==> config.mk <==
export PLATFORM = asap7
export DESIGN_NAME = i2c_byte_dri_flat
export DESIGN_NICKNAME = d
export VERILOG_FILES = /design/src/rtl/i2c_byte_dri_pkg.sv /design/src/rtl/i2c_byte_dri_if.sv /design/src/rtl/i2c_byte_dri_tick_gen.sv /design/src/rtl/i2c_byte_dri.sv /design/src/flat_wrapper.sv
export SDC_FILE = /design/constraint.sdc
export NUM_CORES = 1
export LEC_CHECK = 0
export ABC_AREA = 1
export BUFFER_PORTS_ARGS = -buffer_cell BUFx2_ASAP7_75t_R
export CAP_MARGIN = 20
export CORE_MARGIN = 1.5
export CORE_UTILIZATION = 59
export CORNER = TC
export CTS_BUF_LIST = BUFx4_ASAP7_75t_R BUFx8_ASAP7_75t_R
export DETAILED_ROUTE_END_ITERATION = 7
export PLACE_DENSITY = 0.85
export RECOVER_POWER = 50
export SYNTH_ARGS = -nofsm -noshare
export SYNTH_HDL_FRONTEND = slang
export SYNTH_HIERARCHICAL = 1
export SYNTH_MINIMUM_KEEP_SIZE = 0
export SYNTH_SLANG_ARGS = --single-unit
==> constraint.sdc <==
# times in ps, capacitances in fF
create_clock -name clk -period 530 [get_ports clk]
set_input_delay 79.5 -clock clk [delete_from_list [all_inputs] [get_ports clk]]
set_output_delay 79.5 -clock clk [all_outputs]
set_load 1 [all_outputs]
==> src/rtl/i2c_byte_dri_pkg.sv <==
// i2c_pkg: shared definitions for the I2C byte driver.
//   state_t   : FSM state encoding
//   RW_WR/RD  : R/W bit appended to the 7-bit device address
//   ACK_SLOT  : bit index of the acknowledge bit inside a 9-bit byte slot
//   calc_div  : clk cycles per quarter SCL period
package i2c_pkg;

  localparam int STATE_W = 4;

  typedef enum logic [STATE_W-1:0] {
    IDLE    = 4'd0,
    START   = 4'd1,
    CTRL_W  = 4'd2,
    ADDR_H  = 4'd3,
    ADDR_L  = 4'd4,
    DATA_W  = 4'd5,
    RESTART = 4'd6,
    CTRL_R  = 4'd7,
    DATA_R  = 4'd8,
    STOP    = 4'd9,
    DONE    = 4'd10
  } state_t;

  localparam logic RW_WR = 1'b0;
  localparam logic RW_RD = 1'b1;

  localparam logic [3:0] ACK_SLOT = 4'd8;

  function automatic int calc_div(input int clk_freq, input int i2c_freq);
    return clk_freq / (4 * i2c_freq);
  endfunction

endpackage

==> src/rtl/i2c_byte_dri_if.sv <==
// i2c_byte_dri_if: request/response handshake with the EEPROM sequencer plus
// the SCL/SDA pad signals.
//   master : the requesting side (sequencer and pad logic)
//   slave  : the byte driver itself
interface i2c_byte_dri_if;

  logic        i2c_start_flag;
  logic        i2c_wr_flag;
  logic        i2c_rd_flag;
  logic [15:0] i2c_addr;
  logic [7:0]  i2c_data_wr;
  logic [7:0]  i2c_data_rd;
  logic        i2c_done;
  logic        i2c_ack;
  logic        scl;
  logic        sda_out;
  logic        sda_oe;
  logic        sda_in;

  modport master (
    output i2c_start_flag, i2c_wr_flag, i2c_rd_flag, i2c_addr, i2c_data_wr, sda_in,
    input  i2c_data_rd, i2c_done, i2c_ack, scl, sda_out, sda_oe
  );

  modport slave (
    input  i2c_start_flag, i2c_wr_flag, i2c_rd_flag, i2c_addr, i2c_data_wr, sda_in,
    output i2c_data_rd, i2c_done, i2c_ack, scl, sda_out, sda_oe
  );

endinterface

==> src/rtl/i2c_byte_dri_tick_gen.sv <==
// i2c_tick_gen: quarter-SCL-period tick generator.
//   clk, rstn : system clock, async active-low reset
//   en        : run enable; while low the divider and phase are held at zero
//   tick      : one-cycle strobe every DIV clk cycles
//   phase     : quarter index (0..3) that the next tick belongs to
module i2c_tick_gen
  import i2c_pkg::*;
#(
  parameter int DIV = calc_div(50_000_000, 250_000)
) (
  input  logic       clk,
  input  logic       rstn,
  input  logic       en,
  output logic       tick,
  output logic [1:0] phase
);

  localparam int            CW   = (DIV > 1) ? $clog2(DIV) : 1;
  localparam logic [CW-1:0] LAST = CW'(DIV - 1);

  logic [CW-1:0] cnt;

  assign tick = en && (cnt == LAST);

  // Divider and phase counter; phase advances on every tick.
  always_ff @(posedge clk or negedge rstn) begin
    if (!rstn) begin
      cnt   <= '0;
      phase <= 2'd0;
    end else if (!en) begin
      cnt   <= '0;
      phase <= 2'd0;
    end else if (cnt == LAST) begin
      cnt   <= '0;
      phase <= phase + 2'd1;
    end else begin
      cnt <= cnt + CW'(1);
    end
  end

endmodule

==> src/rtl/i2c_byte_dri.sv <==
// i2c_byte_dri: bit-level I2C master doing one random-address EEPROM byte
// write or byte read per request.
//   clk, rstn : system clock, async active-low reset
//   bus       : slave modport of i2c_byte_dri_if
//               in : i2c_start_flag (rising edge launches), i2c_wr_flag,
//                    i2c_rd_flag, i2c_addr, i2c_data_wr, sda_in
//               out: i2c_data_rd, i2c_done (DONE_CYCLES long), i2c_ack (NACK
//                    seen), scl, sda_out, sda_oe
// Each SCL bit is four ticks: 0 change SDA, 1 SCL up, 2 sample, 3 SCL down.
module i2c_byte_dri
  import i2c_pkg::*;
#(
  parameter logic [6:0] SLAVE_ADDR  = 7'b1010000,
  parameter int         CLK_FREQ    = 50_000_000,
  parameter int         I2C_FREQ    = 250_000,
  parameter int         BIT_CTRL    = 1,
  parameter int         DONE_CYCLES = 50
) (
  input logic          clk,
  input logic          rstn,
  i2c_byte_dri_if.slave bus
);

  localparam int             DIV  = calc_div(CLK_FREQ, I2C_FREQ);
  localparam int             DCW  = $clog2(DONE_CYCLES + 1);
  localparam logic [DCW-1:0] DLST = DCW'(DONE_CYCLES - 1);

  state_t         state_q, state_d, slot_nxt;
  logic           scl_q, scl_d;
  logic           sda_out_q, sda_out_d;
  logic           sda_oe_q, sda_oe_d;
  logic [3:0]     bit_cnt_q, bit_cnt_d;
  logic [7:0]     shreg_q, shreg_d;
  logic           ack_q, ack_d;
  logic           done_q, done_d;
  logic [DCW-1:0] done_cnt_q, done_cnt_d;
  logic [7:0]     data_rd_q, data_rd_d;
  logic [15:0]    addr_q, addr_d;
  logic [7:0]     wdata_q, wdata_d;
  logic           rw_q, rw_d;
  logic           start_d1;
  logic           start_rise;
  logic           tick;
  logic [1:0]     phase;
  logic           tick_en;
  logic           is_rx;

  assign start_rise = bus.i2c_start_flag && !start_d1;
  assign tick_en    = (state_q != IDLE) && (state_q != DONE);
  assign is_rx      = (state_q == DATA_R);

  i2c_tick_gen #(.DIV(DIV)) u_tick (
    .clk   (clk),
    .rstn  (rstn),
    .en    (tick_en),
    .tick  (tick),
    .phase (phase)
  );

  // Byte loaded into the shift register when a slot begins; non-slot
  // targets keep the current contents so read data survives into STOP.
  function automatic logic [7:0] slot_byte(input state_t s, input logic [15:0] a,
                                           input logic [7:0] d, input logic [7:0] hold);
    case (s)
      CTRL_W:  return {SLAVE_ADDR, RW_WR};
      ADDR_H:  return a[15:8];
      ADDR_L:  return a[7:0];
      DATA_W:  return d;
      CTRL_R:  return {SLAVE_ADDR, RW_RD};
      DATA_R:  return 8'h00;
      default: return hold;
    endcase
  endfunction

  // Slot that follows the current one when its ack bit completes cleanly.
  always_comb begin
    slot_nxt = STOP;
    case (state_q)
      CTRL_W:  slot_nxt = (BIT_CTRL != 0) ? ADDR_H : ADDR_L;
      ADDR_H:  slot_nxt = ADDR_L;
      ADDR_L:  slot_nxt = (rw_q == RW_RD) ? RESTART : DATA_W;
      CTRL_R:  slot_nxt = DATA_R;
      default: slot_nxt = STOP;
    endcase
  end

  // Next-state and output logic.
  always_comb begin
    state_d    = state_q;
    scl_d      = scl_q;
    sda_out_d  = sda_out_q;
    sda_oe_d   = sda_oe_q;
    bit_cnt_d  = bit_cnt_q;
    shreg_d    = shreg_q;
    ack_d      = ack_q;
    done_d     = done_q;
    done_cnt_d = done_cnt_q;
    data_rd_d  = data_rd_q;
    addr_d     = addr_q;
    wdata_d    = wdata_q;
    rw_d       = rw_q;

    case (state_q)
      IDLE: begin
        scl_d      = 1'b1;
        sda_out_d  = 1'b1;
        sda_oe_d   = 1'b0;
        bit_cnt_d  = 4'd0;
        done_cnt_d = '0;
        if (start_rise && (bus.i2c_wr_flag || bus.i2c_rd_flag)) begin
          addr_d  = bus.i2c_addr;
          wdata_d = bus.i2c_data_wr;
          rw_d    = bus.i2c_wr_flag ? RW_WR : RW_RD;
          ack_d   = 1'b0;
          state_d = START;
        end
      end

      // SDA drops while SCL is high; the repeated start additionally has to
      // bring SDA high first because SCL is low on entry.
      START, RESTART: begin
        if (tick) begin
          case (phase)
            2'd0: begin
              sda_oe_d  = 1'b1;
              sda_out_d = 1'b1;
            end
            2'd1: scl_d = 1'b1;
            2'd2: sda_out_d = 1'b0;
            default: begin
              scl_d     = 1'b0;
              bit_cnt_d = 4'd0;
              state_d   = (state_q == START) ? CTRL_W : CTRL_R;
              shreg_d   = slot_byte(state_d, addr_q, wdata_q, shreg_q);
            end
          endcase
        end
      end

      CTRL_W, ADDR_H, ADDR_L, DATA_W, CTRL_R, DATA_R: begin
        if (tick) begin
          case (phase)
            2'd0: begin
              if (bit_cnt_q == ACK_SLOT) begin
                sda_oe_d  = is_rx;
                sda_out_d = 1'b1;
              end else begin
                sda_oe_d  = !is_rx;
                sda_out_d = shreg_q[7];
              end
            end
            2'd1: scl_d = 1'b1;
            2'd2: begin
              if (bit_cnt_q != ACK_SLOT) begin
                if (is_rx) shreg_d = {shreg_q[6:0], bus.sda_in};
              end else if (!is_rx && bus.sda_in) begin
                ack_d = 1'b1;
              end
            end
            default: begin
              scl_d = 1'b0;
              if (bit_cnt_q != ACK_SLOT) begin
                bit_cnt_d = bit_cnt_q + 4'd1;
                if (!is_rx) shreg_d = {shreg_q[6:0], 1'b0};
              end else begin
                bit_cnt_d = 4'd0;
                state_d   = ack_q ? STOP : slot_nxt;
                shreg_d   = slot_byte(state_d, addr_q, wdata_q, shreg_q);
              end
            end
          endcase
        end
      end

      // SDA rises while SCL is high, then the line is released.
      STOP: begin
        if (tick) begin
          case (phase)
            2'd0: begin
              sda_oe_d  = 1'b1;
              sda_out_d = 1'b0;
            end
            2'd1: scl_d = 1'b1;
            2'd2: sda_out_d = 1'b1;
            default: begin
              sda_oe_d   = 1'b0;
              done_d     = 1'b1;
              done_cnt_d = '0;
              state_d    = DONE;
              if (rw_q == RW_RD) data_rd_d = shreg_q;
            end
          endcase
        end
      end

      DONE: begin
        if (done_cnt_q == DLST) begin
          done_d  = 1'b0;
          state_d = IDLE;
        end else begin
          done_cnt_d = done_cnt_q + DCW'(1);
        end
      end

      default: state_d = IDLE;
    endcase
  end

  // State and datapath registers.
  always_ff @(posedge clk or negedge rstn) begin
    if (!rstn) begin
      state_q    <= IDLE;
      scl_q      <= 1'b1;
      sda_out_q  <= 1'b1;
      sda_oe_q   <= 1'b0;
      bit_cnt_q  <= 4'd0;
      shreg_q    <= 8'h00;
      ack_q      <= 1'b0;
      done_q     <= 1'b0;
      done_cnt_q <= '0;
      data_rd_q  <= 8'h00;
      addr_q     <= 16'h0000;
      wdata_q    <= 8'h00;
      rw_q       <= RW_WR;
      start_d1   <= 1'b0;
    end else begin
      state_q    <= state_d;
      scl_q      <= scl_d;
      sda_out_q  <= sda_out_d;
      sda_oe_q   <= sda_oe_d;
      bit_cnt_q  <= bit_cnt_d;
      shreg_q    <= shreg_d;
      ack_q      <= ack_d;
      done_q     <= done_d;
      done_cnt_q <= done_cnt_d;
      data_rd_q  <= data_rd_d;
      addr_q     <= addr_d;
      wdata_q    <= wdata_d;
      rw_q       <= rw_d;
      start_d1   <= bus.i2c_start_flag;
    end
  end

  assign bus.scl         = scl_q;
  assign bus.sda_out     = sda_out_q;
  assign bus.sda_oe      = sda_oe_q;
  assign bus.i2c_done    = done_q;
  assign bus.i2c_ack     = ack_q;
  assign bus.i2c_data_rd = data_rd_q;

endmodule
==> src/flat_wrapper.sv <==
// flat-port wrapper written by rule: the top's interface ports become plain ports
module i2c_byte_dri_flat import i2c_pkg::*;
#(
  parameter logic [6:0] SLAVE_ADDR  = 7'b1010000,
  parameter int         CLK_FREQ    = 50_000_000,
  parameter int         I2C_FREQ    = 250_000,
  parameter int         BIT_CTRL    = 1,
  parameter int         DONE_CYCLES = 50
)
  (clk, rstn, bus_i2c_start_flag, bus_i2c_wr_flag, bus_i2c_rd_flag, bus_i2c_addr, bus_i2c_data_wr, bus_sda_in, bus_i2c_data_rd, bus_i2c_done, bus_i2c_ack, bus_scl, bus_sda_out, bus_sda_oe);
  i2c_byte_dri_if bus_i ();
  input logic clk;
  input logic rstn;
  input wire logic [$bits(bus_i.i2c_start_flag)-1:0] bus_i2c_start_flag;
  input wire logic [$bits(bus_i.i2c_wr_flag)-1:0] bus_i2c_wr_flag;
  input wire logic [$bits(bus_i.i2c_rd_flag)-1:0] bus_i2c_rd_flag;
  input wire logic [$bits(bus_i.i2c_addr)-1:0] bus_i2c_addr;
  input wire logic [$bits(bus_i.i2c_data_wr)-1:0] bus_i2c_data_wr;
  input wire logic [$bits(bus_i.sda_in)-1:0] bus_sda_in;
  output wire logic [$bits(bus_i.i2c_data_rd)-1:0] bus_i2c_data_rd;
  output wire logic [$bits(bus_i.i2c_done)-1:0] bus_i2c_done;
  output wire logic [$bits(bus_i.i2c_ack)-1:0] bus_i2c_ack;
  output wire logic [$bits(bus_i.scl)-1:0] bus_scl;
  output wire logic [$bits(bus_i.sda_out)-1:0] bus_sda_out;
  output wire logic [$bits(bus_i.sda_oe)-1:0] bus_sda_oe;
  assign bus_i.i2c_start_flag = bus_i2c_start_flag;
  assign bus_i.i2c_wr_flag = bus_i2c_wr_flag;
  assign bus_i.i2c_rd_flag = bus_i2c_rd_flag;
  assign bus_i.i2c_addr = bus_i2c_addr;
  assign bus_i.i2c_data_wr = bus_i2c_data_wr;
  assign bus_i.sda_in = bus_sda_in;
  assign bus_i2c_data_rd = bus_i.i2c_data_rd;
  assign bus_i2c_done = bus_i.i2c_done;
  assign bus_i2c_ack = bus_i.i2c_ack;
  assign bus_scl = bus_i.scl;
  assign bus_sda_out = bus_i.sda_out;
  assign bus_sda_oe = bus_i.sda_oe;
  i2c_byte_dri #(.SLAVE_ADDR(SLAVE_ADDR), .CLK_FREQ(CLK_FREQ), .I2C_FREQ(I2C_FREQ), .BIT_CTRL(BIT_CTRL), .DONE_CYCLES(DONE_CYCLES)) u_core (.clk(clk), .rstn(rstn), .bus(bus_i));
endmodule
**After elaboration in Yosys (flattened, before gate mapping)**

Cells that the tools add are included.
W data, S select, Z words.

- Flip-flop bits (word level): 69
- Latch bits: 0
- Bits in writable memories: 0
- Bits in read-only memories: 0
- Output and inout bits: 13
- Word-level logic and storage cells: 184
- Memories kept: 0

- $add $sub $neg: 4
- $mul: 0
- Div/mod/pow operators: 0
- Magnitude comparators: 0
- Equality and inequality tests: 56
- Shift operators: 0
- Muxes and demuxes: 71
- Bitwise logic cells: 1
- Reduce and logical (&&, ||, !) cells: 36

Operators by type and width:

| cell | count |
|---|---|
| $pmux W8 S6 | 2 |
| $mux W4 | 15 |
| $mux W8 | 7 |
| $eq A4 B3 Y1 const B | 10 |
| $pmux W8 S2 | 2 |
| $mux W6 | 5 |
| $eq A4 B2 Y1 const B | 6 |
| $eq A4 B4 Y1 const B | 6 |
| $ne A2 B1 Y1 const B | 12 |
| $mux W1 | 23 |
| $pmux W4 S5 | 1 |
| $pmux W6 S3 | 1 |
| $ne A2 B2 Y1 const B | 8 |
| $pmux W4 S4 | 1 |
| $reduce_and A7 Y1 | 2 |
| $add A6 B1 Y6 const B | 2 |
| $eq A6 B6 Y1 const B | 2 |
| $ne A4 B4 Y1 const B | 3 |
| $pmux W1 S2 | 6 |
| $pmux W4 S3 | 1 |
| $reduce_and A4 Y1 | 3 |
| $reduce_and A10 Y1 | 1 |
| $reduce_and A5 Y1 | 2 |
| $reduce_and A9 Y1 | 1 |
| other kinds (28) | 46 |

**Logic depth before layout (Yosys ltp)**

Gate-level depths: netlist of the first run.

- Depth in word-level cells: 9
- Gate-level depth with buffers: 14
- Gate-level depth less buffers: 14

**By module**

Netlist of the first run, hierarchy kept.

Modules (own cells, without submodules):

| module | instances | cells each | area each (um^2) | seq. area each (um^2) |
|---|---|---|---|---|
| i2c_byte_dri | 1 | 437 | 57.329 | 23.124 |
| i2c_tick_gen | 1 | 53 | 7.261 | 3.033 |

**Worst setup path after synthesis of the first run**

OpenSTA, ideal clock, no wires.

- Path kind: register -> register
- From: register u_core.state_q[1]
- To: register u_core.shreg_q[1]
- Library setup time: 21.8 ps
- Arrival time: 428.6 ps
- Required time: 508.2 ps
- Path slack: 79.6 ps
- Cell stages (with the launch flop): 15
- Path buffers: 0
- Cell sequence: DFFASRHQNx1 > INVx1 > NAND2x1 > NOR2x1 > NOR2x1 > INVx1 > NOR2x1 > AND3x1 > AO21x1 > NAND2x1 > AOI21x1 > INVx3 > NOR2x2 > NAND2x1 > NAND2x2

RTL lines:

| what | RTL line | text |
|---|---|---|
| start, declared | i2c_byte_dri.sv:28 | `state_t state_q, state_d, slot_nxt;` |
| start signal, assigned | i2c_byte_dri.sv:227 | `state_q <= state_d;` |
| $ne A4 B4 Y1 / $reduce_bool A4 Y1 (equally long branches) | i2c_byte_dri.sv:49 | `assign tick_en = (state_q != IDLE) && (state_q != DONE);` |
| $logic_and A1 B1 Y1 * | i2c_byte_dri.sv:49 |  |
| named net u_core.tick_en | i2c_byte_dri.sv:45 | `logic tick_en;` |
| $logic_and A1 B1 Y1 * | i2c_byte_dri_tick_gen.sv:23 | `assign tick = en && (cnt == LAST);` |
| named net u_core.tick | i2c_byte_dri.sv:43 | `logic tick;` |
| $ne A2 B1 Y1 (no source line) | -- |  |
| $reduce_and A10 Y1 (no source line) * | -- |  |
| end signal, assigned | i2c_byte_dri.sv:232 | `shreg_q <= shreg_d;` |
| end, declared | i2c_byte_dri.sv:33 | `logic [7:0] shreg_q, shreg_d;` |

Mark *: on every way through the listed nets, which the timed path passes. The rest lies on a longest branch. The select of a mux whose other input is x is not followed.
A chain may end at the register's enable or synchronous reset.

**Worst setup path after layout of the first run**

- From: register u_core.state_q[0]
- To: register u_core.shreg_q[2]

Same word-level chain as after synthesis.

==> reports/qor.tcl, run 1 <==
set qor(status) {completed}
set qor(post_cts.resized_instances) 0
set qor(ir_drop_v) 0.00430
set qor(post_cts_hold_buffer_count) 0
set qor(final_net_count) 630
set qor(fin_ws_ps) 51.4
set qor(hold_viol_final) 0
set qor(max_cap_violations) 0
set qor(port_buffers) 42
set qor(antennaDiodeCount) 0
set qor(min_delay_worst_endpoint) {u_core/start_d1$_DFF_PN0_}
set qor(initial_utilization_pct) 60.4
set qor(timing.critical_path.cells) {NAND2x1 -> NOR2x1 -> NOR2x1 -> INVx1 -> NOR2x1 -> AND3x1 -> AO21x1 -> NAND2x1 -> AOI21x1 -> INVx3 -> NOR2x2 -> NAND2x1 -> NAND2x2}
set qor(cts_sinks) 69
set qor(worstReg2RegEnd) {u_core/shreg_q[2]$_DFFE_PN0P_}
set qor(worstPathBufferInverterCount) 2
set qor(number_of_cts_inserted_buffers) 9
set qor(grt_pass1_wl_um) 1920
set qor(postCtsSetupRepairBufs) 0
set qor(clk-insertion-delay-late_ps) 63
set qor(power.density_nw_per_um2) 11800
set qor(final_skew_ps) 4.33
set qor(final_max_slew_viol_count) 0
set qor(worstSetupPathType) {reg2reg}
set qor(total_negative_slack_ps) 0
set qor(overflow) 0
set qor(tightest_slew_ps) 234
set qor(yosys.cell_types.count) 35
set qor(ys_seq_area_share_pct) 40.5
set qor(placement.setup.worst_slack_ps) 58.2
set qor(fin_worst_hold_slack_ps) 15.8
set qor(synth.cell_area_um2) 64.6
set qor(floorplan.core_area_um2) 107
set qor(cts.clk_slew.worst_paths_ps) 23
set qor(timing.critical_path.to_type) {flop}
set qor(detail-route-antenna-nets) 0
set qor(final_layout_size_suffix_gt1_share_pct) 20.4
set qor(final_period_minus_worst_setup_slack_ps) 479
set qor(crit_slowest_cell) {DFFASRHQNx1}
set qor(synthCells) 490
set qor(die_w_um) 13.5
set qor(r2r-start) {u_core/state_q[0]$_DFFE_PN0P_}
set qor(critPathTopFamily) {simple AND/OR/NAND/NOR gates}
set qor(worst_setup_path_start_kind) {flop}
set qor(startpoint) {u_core/state_q[0]$_DFFE_PN0P_}
set qor(ctsLongestPathBuffers) 2
set qor(critical-path-max-stage-delay_ps) 95
set qor(number_of_global_route_vias_before_repair) 4159
set qor(p_leak_nw) 50.4
set qor(largest_net_degree_at_the_start_of_global_routing) 36
set qor(sequential_cell_area_um2) 26.2
set qor(min_path_type) {in2reg}
set qor(post_synth.cell_area_avg_um2) 0.132
set qor(hpwl_um) 902
set qor(die_area_um2) 181
set qor(grt.total_usage_pct) 8.05
set qor(r2r_slack_ps) 51
set qor(rows) 38
set qor(clock_tree.root_cell) {BUFx4}
set qor(worst-endpoint-required_ps) 575
set qor(tritoncts) {built}
set qor(r2r.worst_path.cells) 13
set qor(timing.critical_path.fanout_max) 7
set qor(place_congestion) 0.576
set qor(worst_hold_depth) 1
set qor(rsz0062_at_grt) {no}
set qor(num_io_pins) 43
set qor(most-common-layout-cells) {INVx1, DFFASRHQNx1, TIEHIx1, NAND2x1, AO21x1}
set qor(num_vias) 4432
set qor(number_of_register_bits_inferred_by_synthesis) 69
set qor(period_share_pct) 90.3
set qor(post_route_drc_violation_count) 0
set qor(firstDrtPassIters) 4
set qor(drt-initial-drc-count) 80
set qor(cp.arrival_ps) 523
set qor(max_freq_ghz) 2.09
set qor(worst_slew_margin_rel_pct) 26.7
set qor(layout.filler_cells) 561
set qor(hp-start) {bus_i2c_start_flag}
set qor(routed_wire_length_per_instance_um) 1.67
set qor(drt_wl_total_um) 1140
set qor(setup-violations-final) 0
set qor(synth_warnings) 34
set qor(syn2layout_area_growth_pct) 13.7
set qor(area_occupied_by_multi_input_gates_um2) 33.3
set qor(cts.htree.levels) 3
set qor(vias_per_cell) 6.53
set qor(finalCoreUtilization_pct) 68.7
set qor(layout.cells.most_common) {INVx1}
set qor(chip_height_um) 13.5
-- worst max path at each step --
stage / endpoint / slack (ps) / cells after the start
after CTS: u_core/shreg_q[6]$_DFFE_PN0P_ / 54 / 13
final: u_core/shreg_q[2]$_DFFE_PN0P_ / 51 / 13
after floorplan: u_core/shreg_q[1]$_DFFE_PN0P_ / 80 / 14
after global placement: u_core/shreg_q[3]$_DFFE_PN0P_ / 70 / 13
after global routing: u_core/shreg_q[3]$_DFFE_PN0P_ / 30 / 13
after detailed placement: u_core/shreg_q[3]$_DFFE_PN0P_ / 58 / 13
-- area by class of cell --
class / count / area share [%]
tap: 76 / 3.02
tie: 69 / 4.11
clock buffer: 10 / 1.49
clock inverter: 4 / 0.417
inverter: 86 / 5.42
multi-input combinational: 320 / 45.4
sequential: 69 / 35.6
timing repair buffer: 45 / 4.51
-- state kept, by name, summed over array words and instances (netlist names) --
signal	cells
u_core/addr_q	16
u_core/bus.i2c_data_rd	8
u_core/shreg_q	8
u_core/wdata_q	8
u_core/done_cnt_q	6
u_core/u_tick/cnt	6
u_core/bit_cnt_q	4
u_core/state_q	4
u_core/u_tick/phase	2
u_core/bus.i2c_ack	1
u_core/bus.i2c_done	1
u_core/bus.scl	1
u_core/bus.sda_oe	1
u_core/bus.sda_out	1
u_core/rw_q	1
u_core/start_d1	1
-- Yosys cell counts, drive strengths merged --
| master | count | area, um^2 |
|---|---|---|
| OA211 | 1 | 0.117 |
| OR4 | 2 | 0.204 |
| AO21 | 53 | 4.65 |
| INV | 86 | 3.98 |
| AOI22 | 6 | 0.875 |
| OA21 | 11 | 1.12 |
| OR2 | 2 | 0.175 |
| AND3 | 26 | 2.27 |
| OAI22 | 2 | 0.292 |
| NOR2 | 57 | 5.45 |
| XNOR2 | 3 | 0.481 |
| TIEHI | 2 | 0.0875 |
| AND2 | 12 | 1.05 |
| NAND2 | 67 | 6.74 |
| AO32 | 2 | 0.233 |
| OAI21 | 19 | 2.22 |
| NOR3 | 7 | 1.12 |
| OR3 | 2 | 0.175 |
| AOI21 | 37 | 4.32 |
| BUF | 13 | 1.04 |
| OR5 | 1 | 0.117 |
| NAND3 | 5 | 0.933 |
| DFFASRHQN | 69 | 26.2 |
| AO22 | 1 | 0.131 |
| AOI211 | 1 | 0.175 |
| XOR2 | 3 | 0.481 |
-- per-stage QoR --
| stage | power, mW | instances | cell area (um^2) |
|---|---|---|---|
| floorplan | 0.718 | 557 | 67.5 |
| global placement | 0.761 | 665 | 72.0 |
| detailed placement | 0.770 | 665 | 72.0 |
| CTS | 0.863 | 679 | 73.4 |
| global route | 0.897 | 679 | 73.4 |
| finish | 0.863 | 679 | 73.4 |
-- layer usage --
layer / track usage [%] / routed length, um
M7: 0 / 0
M4: 2.26 / 118
M3: 15.9 / 557
M6: 0 / 0
M5: 2.71 / 37
M2: 18.5 / 422
-- cells by family after synthesis --
logic type / count (synthesis) / synth area share, %
buffers and inverters: 99 / 7.77
and+or+nand+nor: 181 / 28.2
xor gates and xnor gates: 6 / 1.49
DFF: 69 / 40.5
AOI/OAI and AO/OA: 133 / 21.9
other: 2 / 0.135
-- power by group --
part           total [mW]  switching (mW)  internal, mW
Combinational       0.512           0.331         0.181
Clock              0.0942          0.0543        0.0399
Sequential          0.256          0.0447         0.212
Total               0.863           0.430         0.432
(Power assumes the default switching activity.)
==> run 2, diff against run 1 <==
--- a/config.mk
+++ b/config.mk
@@ -8,7 +8,7 @@
 export ABC_AREA = 1
 export BUFFER_PORTS_ARGS = -buffer_cell BUFx2_ASAP7_75t_R
 export CAP_MARGIN = 20
-export CORE_MARGIN = 1.5
+export CORE_MARGIN = 2
 export CORE_UTILIZATION = 59
 export CORNER = TC
 export CTS_BUF_LIST = BUFx4_ASAP7_75t_R BUFx8_ASAP7_75t_R
@@ -17,6 +17,4 @@
 export RECOVER_POWER = 50
 export SYNTH_ARGS = -nofsm -noshare
 export SYNTH_HDL_FRONTEND = slang
-export SYNTH_HIERARCHICAL = 1
-export SYNTH_MINIMUM_KEEP_SIZE = 0
 export SYNTH_SLANG_ARGS = --single-unit
==> run 2 against run 1 <==
  * Area after synthesis is 2.9% lower
  * Sequential share of layout area rose by 0.97 points
  * Via count decreased by 3.9%
  * First-iteration DRC count up 11%
  * Final cell count fell by 1.0%
  * Critical path depth decreased by 3
  * Maximum frequency rose by 13%
  * Sequential power fell by 13%
  * Non-clock buffer count is 1 lower
  * Critical endpoint is now u_core.state_q[2]$_DFFE_PN0P_
==> reports/qor.tcl, run 2 <==
set qor(status) {completed}
set qor(ctsLongestPathBuffers) 2 ;# unchanged
set qor(final_period_minus_worst_setup_slack_ps) 423 ;# -55.2 ps
set qor(critical-path-max-stage-delay_ps) 94 ;# about the same
set qor(critPathTopFamily) {simple AND/OR/NAND/NOR gates}
set qor(floorplan.core_area_um2) 102 ;# -4.6%
set qor(p_comb_share_pct) 54.0 ;# -5.4 points
set qor(postSynth.asyncResetShare_pct) 100 ;# unchanged
set qor(r2r_slack_ps) 107 ;# +55 ps
set qor(initial_utilization_pct) 61.5 ;# +1.1 points
set qor(fin_ws_ps) 107 ;# +55.2 ps
set qor(final_net_count) 623 ;# -1.1%
set qor(tritoncts) {built}
set qor(cp.arrival_ps) 480 ;# -43 ps
set qor(synth_common_cells) {INVx1, DFFASRHQNx1, AO21x1}
set qor(antennaDiodeCount) 0 ;# unchanged
set qor(max_freq_ghz) 2.36 ;# +13%
set qor(syn2layout_area_growth_pct) 13.9
set qor(synth.cell_area_um2) 62.7 ;# -2.9%
set qor(firstDrtPassIters) 5 ;# +1
set qor(post_cts.resized_instances) 0 ;# unchanged
set qor(crit_slowest_cell) {DFFASRHQNx1}
set qor(routed_wire_length_per_instance_um) 1.65 ;# -1.3%
set qor(worst_slew_margin_rel_pct) 50.1 ;# +23 points
set qor(detail-route-antenna-nets) 0 ;# unchanged
set qor(die_w_um) 14.3 ;# +6.3%
set qor(cts_sinks) 69 ;# unchanged
set qor(post_synth.cell_area_avg_um2) 0.130 ;# -1.5%
set qor(number_of_register_bits_inferred_by_synthesis) 69 ;# unchanged
set qor(total_negative_slack_ps) 0 ;# unchanged
set qor(num_io_pins) 43 ;# unchanged
set qor(ys_seq_area_share_pct) 41.7 ;# +1.2 points
set qor(ir_drop_v) 0.00321 ;# -25%
set qor(rsz0062_at_grt) {no}
set qor(number_of_cts_inserted_buffers) 9 ;# unchanged
set qor(post_cts_hold_buffer_count) 0 ;# unchanged
set qor(r2r.worst_path.cells) 10 ;# -3
set qor(power.switching_fraction_pct) 47.3 ;# -2.6 points
set qor(timing.critical_path.fanout_max) 13 ;# +6
set qor(critical_path.most_common_cell) {NOR2x1}
set qor(placement.setup.worst_slack_ps) 112 ;# +54.2 ps
set qor(yosys.cell_types.count) 33 ;# -5.7%
set qor(layout.cells.most_common) {INVx1}
set qor(min_path_type) {in2reg}
set qor(p_clk_share_pct) 14.0 ;# +3.1 points
set qor(number_of_global_route_vias_before_repair) 3979 ;# -4.3%
set qor(tightest_slew_ps) 160 ;# -74.8 ps
set qor(vias_per_cell) 6.34 ;# -2.9%
set qor(share_seq_of_total_power_pct) 32.0 ;# +2.3 points
set qor(worst_setup_path_start_kind) {flop}
set qor(p_leak_nw) 49.2 ;# -2.5%
set qor(post_route_drc_violation_count) 0 ;# unchanged
set qor(synthCells) 483 ;# -1.4%
set qor(largest_register_ffs) 16 ;# unchanged
set qor(max_cap_violations) 0 ;# unchanged
set qor(synth.most_common_cell) {INVx1}
set qor(period_share_pct) 79.9 ;# -10 points
set qor(cts.htree.levels) 3 ;# unchanged
set qor(worst-endpoint-required_ps) 587 ;# +12 ps
set qor(synthFlopType) {DFFASRHQNx1}
set qor(worstSetupPathType) {reg2reg}
set qor(chip_height_um) 14.3 ;# +6.3%
set qor(hpwl_um) 906 ;# +0.34%
set qor(ys_top_cells_by_area) {DFFASRHQNx1, AO21x1, NOR2x1, NAND2x1, INVx1}
set qor(drt_wl_total_um) 1110 ;# -2.3%
set qor(r2r-start) {u_core.state_q[0]$_DFFE_PN0P_}
set qor(hp-start) {bus_i2c_start_flag}
set qor(largest_net_degree_at_the_start_of_global_routing) 37 ;# +2.8%
set qor(port_buffers) 42 ;# unchanged
set qor(final_max_slew_viol_count) 0 ;# unchanged
set qor(synth.top_cell.area_share_pct) 41.7 ;# +1.2 points
set qor(die_area_um2) 205 ;# +13%
set qor(worst_hold_depth) 1 ;# unchanged
set qor(total_switching_power_mw) 0.330 ;# -23%
set qor(power.density_nw_per_um2) 9760 ;# -17%
set qor(worstPathBufferInverterCount) 2 ;# unchanged
set qor(rows) 37 ;# -2.6%
set qor(grt.total_usage_pct) 6.85 ;# -1.2 points
set qor(synth_warnings) 1 ;# -97%
set qor(final_skew_ps) 4.59 ;# +0.266 ps
set qor(registers.top_by_ff_count) {u_core.addr_q}
set qor(clk-insertion-delay-late_ps) 64 ;# +2 ps
set qor(postCtsSetupRepairBufs) 0 ;# unchanged
set qor(worstReg2RegEnd) {u_core.state_q[2]$_DFFE_PN0P_}
set qor(timing.critical_path.cells) {INVx3 -> NOR2x1 -> NOR2x1 -> NOR2x1 -> NAND2x2 -> INVx1 -> AND2x2 -> OAI21x1 -> OR2x2 -> OAI21x1}
set qor(grt_pass1_wl_um) 1890 ;# -1.6%
set qor(synth.largest_area_cell) {DFFASRHQNx1}
set qor(hold_viol_final) 0 ;# unchanged
set qor(min_delay_worst_endpoint) {u_core.start_d1$_DFF_PN0_}
set qor(cellInternalPower_mw) 0.368 ;# -15%
set qor(timing.critical_path.to_type) {flop}
set qor(final_layout_size_suffix_gt1_share_pct) 21.4 ;# +1.0 points
set qor(most-common-layout-cells) {INVx1, DFFASRHQNx1, TIEHIx1, AO21x1, NOR2x1}
set qor(place_congestion) 0.586 ;# +1.8%
set qor(setup-violations-final) 0 ;# unchanged
set qor(overflow) 0 ;# unchanged
set qor(drt-initial-drc-count) 89 ;# +11%
set qor(cts.clk_slew.worst_paths_ps) 23 ;# about the same
set qor(num_vias) 4258 ;# -3.9%
set qor(clock_tree.root_cell) {BUFx4}
## run 2: layout make-up
class	instances	area, um^2
multi-input combinational	314	31.3
fill	527	30.5
sequential	69	26.2
inverter	86	4.05
timing repair buffer	44	3.22
tie	69	3.02
tap	74	2.16
clock buffer	9	0.919
clock inverter	7	0.612
## run 2: per-stage QoR
step | hold WS, ps | utilization, % | power, mW | instances | area (um^2)
detailed placement | 69.9 | 68.6 | 0.604 | 656 | 70.0
floorplan | 52.8 | - | 0.564 | 551 | 65.7
global placement | 69.8 | 68.6 | 0.596 | 656 | 70.0
global route | 11.0 | 70.1 | 0.728 | 672 | 71.5
CTS | 13.9 | 70.1 | 0.699 | 672 | 71.5
finish | 15.5 | 70.1 | 0.698 | 672 | 71.5
## run 2: worst max path at each step
stage / slack (ps) / cells past startpoint / to / startpoint
6_report: 107 / 10 / u_core.state_q[2]$_DFFE_PN0P_ / u_core.state_q[0]$_DFFE_PN0P_
5_1_grt: 95 / 10 / u_core.state_q[2]$_DFFE_PN0P_ / u_core.state_q[0]$_DFFE_PN0P_
4_1_cts: 110 / 10 / u_core.state_q[2]$_DFFE_PN0P_ / u_core.state_q[0]$_DFFE_PN0P_
3_5_place_dp: 112 / 9 / u_core.state_q[0]$_DFFE_PN0P_ / u_core.state_q[2]$_DFFE_PN0P_
3_3_place_gp: 120 / 9 / u_core.state_q[0]$_DFFE_PN0P_ / u_core.state_q[2]$_DFFE_PN0P_
2_1_floorplan: 181 / 11 / u_core.shreg_q[4]$_DFFE_PN0P_ / u_core.state_q[2]$_DFFE_PN0P_
## run 2: kinds of logic after synthesis
kind of cell / synth area share, %
XOR/XNOR: 0.256
other: 0.0697
buffers and inverters: 8.28
flip-flops: 41.7
AO/OA/AOI/OAI: 21.6
AND/OR/NAND/NOR: 28.1
## run 2: routing by layer
layer  track usage [%]  vias up  wire length [um]
M7                   0        -                 0
M3                13.6      256               546
M1                   -     1696                 -
M6                   0        0                 0
M2                15.4     2274               405
M5                1.88        0                28
M4                2.57       32               130
## run 2: power by group through the flow
stage	Combinational [mW]	Clock (mW)	Sequential, mW
3_3_place_gp	0.370	0	0.226
3_5_place_dp	0.376	0	0.227
6_report	0.377	0.0977	0.223
2_1_floorplan	0.347	0	0.217
5_1_grt	0.397	0.105	0.226
4_1_cts	0.377	0.0987	0.223
## run 2: worst reg2reg max path: stages (launching register included)
cell,delay (ps)
DFFASRHQNx1,94
INVx3,21
NOR2x1,20
NOR2x1,24
NOR2x1,24
NAND2x2,43
INVx1,62
AND2x2,44
OAI21x1,32
OR2x2,41
OAI21x1,13
==> run 3, diff against run 2 <==
==> constraint.sdc (replaced) <==
# times in ps, capacitances in fF
create_clock -name clk -period 390 [get_ports clk]
set_input_delay 58.5 -clock clk [delete_from_list [all_inputs] [get_ports clk]]
set_output_delay 58.5 -clock clk [all_outputs]
set_load 1 [all_outputs]
==> run 3 against run 2 <==
  * Sequential share of layout area fell by 0.65 points
  * Clock power is 33% higher
  * Die area unchanged
  * Final cell count rose by 2.1%
  * Clock-buffer cell count is 1 higher
  * Largest cell class unchanged
  * Power increased by 39%
  * Maximum frequency is 12% higher
  * Global-route usage is 0.22 points higher
  * Highest routed layer unchanged
  * Core utilization grew 1.3 points
  * Via count up 2.9%
  * Final area up 1.8%
  * Sequential power increased by 32%
==> reports/qor.tcl, run 3 (synthesized netlist as in run 2, its figures left out) <==
set qor(status) {completed}
set qor(power.density_nw_per_um2) 13300 ;# +36%
set qor(finalCoreUtilization_pct) 71.4 ;# +1.3 points
set qor(antennaDiodeCount) 0 ;# unchanged
set qor(routed_wire_length_per_instance_um) 1.68 ;# +1.9%
set qor(layout.filler_cells) 543 ;# +3.0%
set qor(die_w_um) 14.3 ;# unchanged
set qor(ir_drop_v) 0.00479 ;# +49%
set qor(grt_pass1_wl_um) 1960 ;# +3.7%
set qor(rsz0062_at_grt) {no}
set qor(setup-violations-final) 0 ;# unchanged
set qor(registers.top_by_ff_count) {u_core.addr_q}
set qor(number_of_cts_inserted_buffers) 9 ;# unchanged
set qor(max_freq_ghz) 2.65 ;# +12%
set qor(largest_net_degree_at_the_start_of_global_routing) 46 ;# +24%
set qor(total_negative_slack_ps) 0 ;# unchanged
set qor(r2r_slack_ps) 13 ;# -94 ps
set qor(final_cell_area_um2) 72.8 ;# +1.8%
set qor(post_route_drc_violation_count) 0 ;# unchanged
set qor(place_congestion) 0.570 ;# -2.7%
set qor(final_max_slew_viol_count) 0 ;# unchanged
set qor(num_io_pins) 43 ;# unchanged
set qor(cts_sinks) 69 ;# unchanged
set qor(syn2layout_area_growth_pct) 16.0
set qor(most-common-layout-cells) {INVx1, DFFASRHQNx1, TIEHIx1, AO21x1, NOR2x1}
set qor(timing.critical_path.fanout_max) 11 ;# -2
set qor(worstReg2RegEnd) {u_core.shreg_q[1]$_DFFE_PN0P_}
set qor(worst_setup_path_start_kind) {flop}
set qor(floorplan.core_area_um2) 102 ;# unchanged
set qor(r2r.worst_path.cells) 12 ;# +2
set qor(final_net_count) 637 ;# +2.2%
set qor(hold_viol_final) 0 ;# unchanged
set qor(placement.cell_area_um2) 70.6 ;# +0.96%
set qor(sequential_cell_area_um2) 26.2 ;# unchanged
set qor(num_vias) 4382 ;# +2.9%
set qor(worst_slew_margin_rel_pct) 37.1 ;# -13 points
set qor(grt.total_usage_pct) 7.06 ;# +0.22 points
set qor(clock_tree.root_cell) {BUFx4}
set qor(r2r-start) {u_core.state_q[3]$_DFFE_PN0P_}
set qor(ctsLongestPathBuffers) 2 ;# unchanged
set qor(firstDrtPassIters) 3 ;# -2
set qor(p_leak_nw) 51.4 ;# +4.6%
set qor(final_period_minus_worst_setup_slack_ps) 377 ;# -46.2 ps
set qor(cts.htree.levels) 3 ;# unchanged
set qor(drt_wl_total_um) 1160 ;# +4.1%
set qor(rows) 37 ;# unchanged
set qor(drt-initial-drc-count) 69 ;# -22%
set qor(initial_utilization_pct) 61.5 ;# unchanged
set qor(timing.critical_path.to_type) {flop}
set qor(period_share_pct) 96.7 ;# +17 points
set qor(area_occupied_by_multi_input_gates_um2) 31.3 ;# unchanged
set qor(layout.cells.most_common) {INVx1}
set qor(tightest_slew_ps) 201 ;# +41.7 ps
set qor(final_skew_ps) 4.29 ;# -0.299 ps
set qor(vias_per_cell) 6.39 ;# +0.81%
set qor(port_buffers) 42 ;# unchanged
set qor(overflow) 0 ;# unchanged
set qor(worst-endpoint-required_ps) 436 ;# -151 ps
set qor(worstSetupPathType) {reg2reg}
set qor(cp.arrival_ps) 423 ;# -57 ps
set qor(number_of_global_route_vias_before_repair) 4082 ;# +2.6%
set qor(tritoncts) {built}
set qor(final_layout_size_suffix_gt1_share_pct) 23.2 ;# +1.8 points
set qor(total_power_mw) 0.969 ;# +39%
set qor(detail-route-antenna-nets) 0 ;# unchanged
set qor(die_area_um2) 205 ;# unchanged
set qor(cts.clk_slew.worst_paths_ps) 23 ;# about the same
set qor(min_path_type) {in2async}
set qor(largest_register_ffs) 16 ;# unchanged
set qor(chip_height_um) 14.3 ;# unchanged
set qor(clk-insertion-delay-late_ps) 65 ;# about the same
set qor(hpwl_um) 927 ;# +2.4%
set qor(max_cap_violations) 0 ;# unchanged
-- run 3: worst max-delay path by stage --
stage	cells after the start	startpoint	endpoint
global route	12	u_core.state_q[3]$_DFFE_PN0P_	u_core.shreg_q[3]$_DFFE_PN0P_
finish	12	u_core.state_q[3]$_DFFE_PN0P_	u_core.shreg_q[1]$_DFFE_PN0P_
CTS	12	u_core.state_q[2]$_DFFE_PN0P_	u_core.shreg_q[1]$_DFFE_PN0P_
floorplan	11	u_core.state_q[2]$_DFFE_PN0P_	u_core.shreg_q[4]$_DFFE_PN0P_
detailed placement	12	u_core.state_q[2]$_DFFE_PN0P_	u_core.shreg_q[3]$_DFFE_PN0P_
global placement	12	u_core.state_q[2]$_DFFE_PN0P_	u_core.shreg_q[6]$_DFFE_PN0P_
-- run 3: power breakdown --
part	internal [mW]	switching [mW]	total, mW
combinational	0.215	0.330	0.545
sequential	0.253	0.0404	0.294
clock	0.0520	0.0776	0.130
-- run 3: metrics by stage --
stage	hold slack [ps]	setup WS, ps	std cells
after floorplan	31.8	40.8	551
after global placement	65.0	14.8	663
after detailed placement	65.5	3.55	663
after CTS	10.5	2.26	680
after global routing	6.16	1.38	686
final	9.15	12.9	686
-- run 3: layout make-up --
cell class / instances / area share (%)
clock buffers: 10 / 1.40
clock inverters: 6 / 0.641
repair buffers: 58 / 6.25
tie cells: 69 / 4.15
multi-input cells: 314 / 43.1
inverters: 86 / 5.57
well taps: 74 / 2.97
flip-flops and latches: 69 / 36.0
-- run 3: repair_timing --
item / in CTS / in global routing
endpoints found under the hold margin: 1 / 0
hold buffers: 1 / 0
setup buffers: 0 / 6
resized for setup: 0 / 0
setup endpoints to repair: 0 / 5
-- run 3: critical path, cell delays in order, from the launching register on --
cell and delay [ps]:
DFFASRHQNx1 80, BUFx3 30, NAND2x2 13, NOR2x1 18, NOR2x1 23, NAND2x2 38
NOR2x2 21, INVx2 14, AND3x4 35, INVx3 12, AOI21x1 36, NAND2x1 19
NAND2x1 14
-- run 3: per-layer routing --
metal / GRT usage [%] / vias to the layer above / wire [um] / part of all wire (%)
M2: 15.7 / 2406 / 425 / 37
M5: 1.94 / 0 / 34 / 2.9
M7: 0 / - / 0 / 0
M4: 2.82 / 29 / 123 / 11
M3: 14.0 / 223 / 571 / 49
M6: 0 / 0 / 0 / 0
M1: - / 1724 / - / -
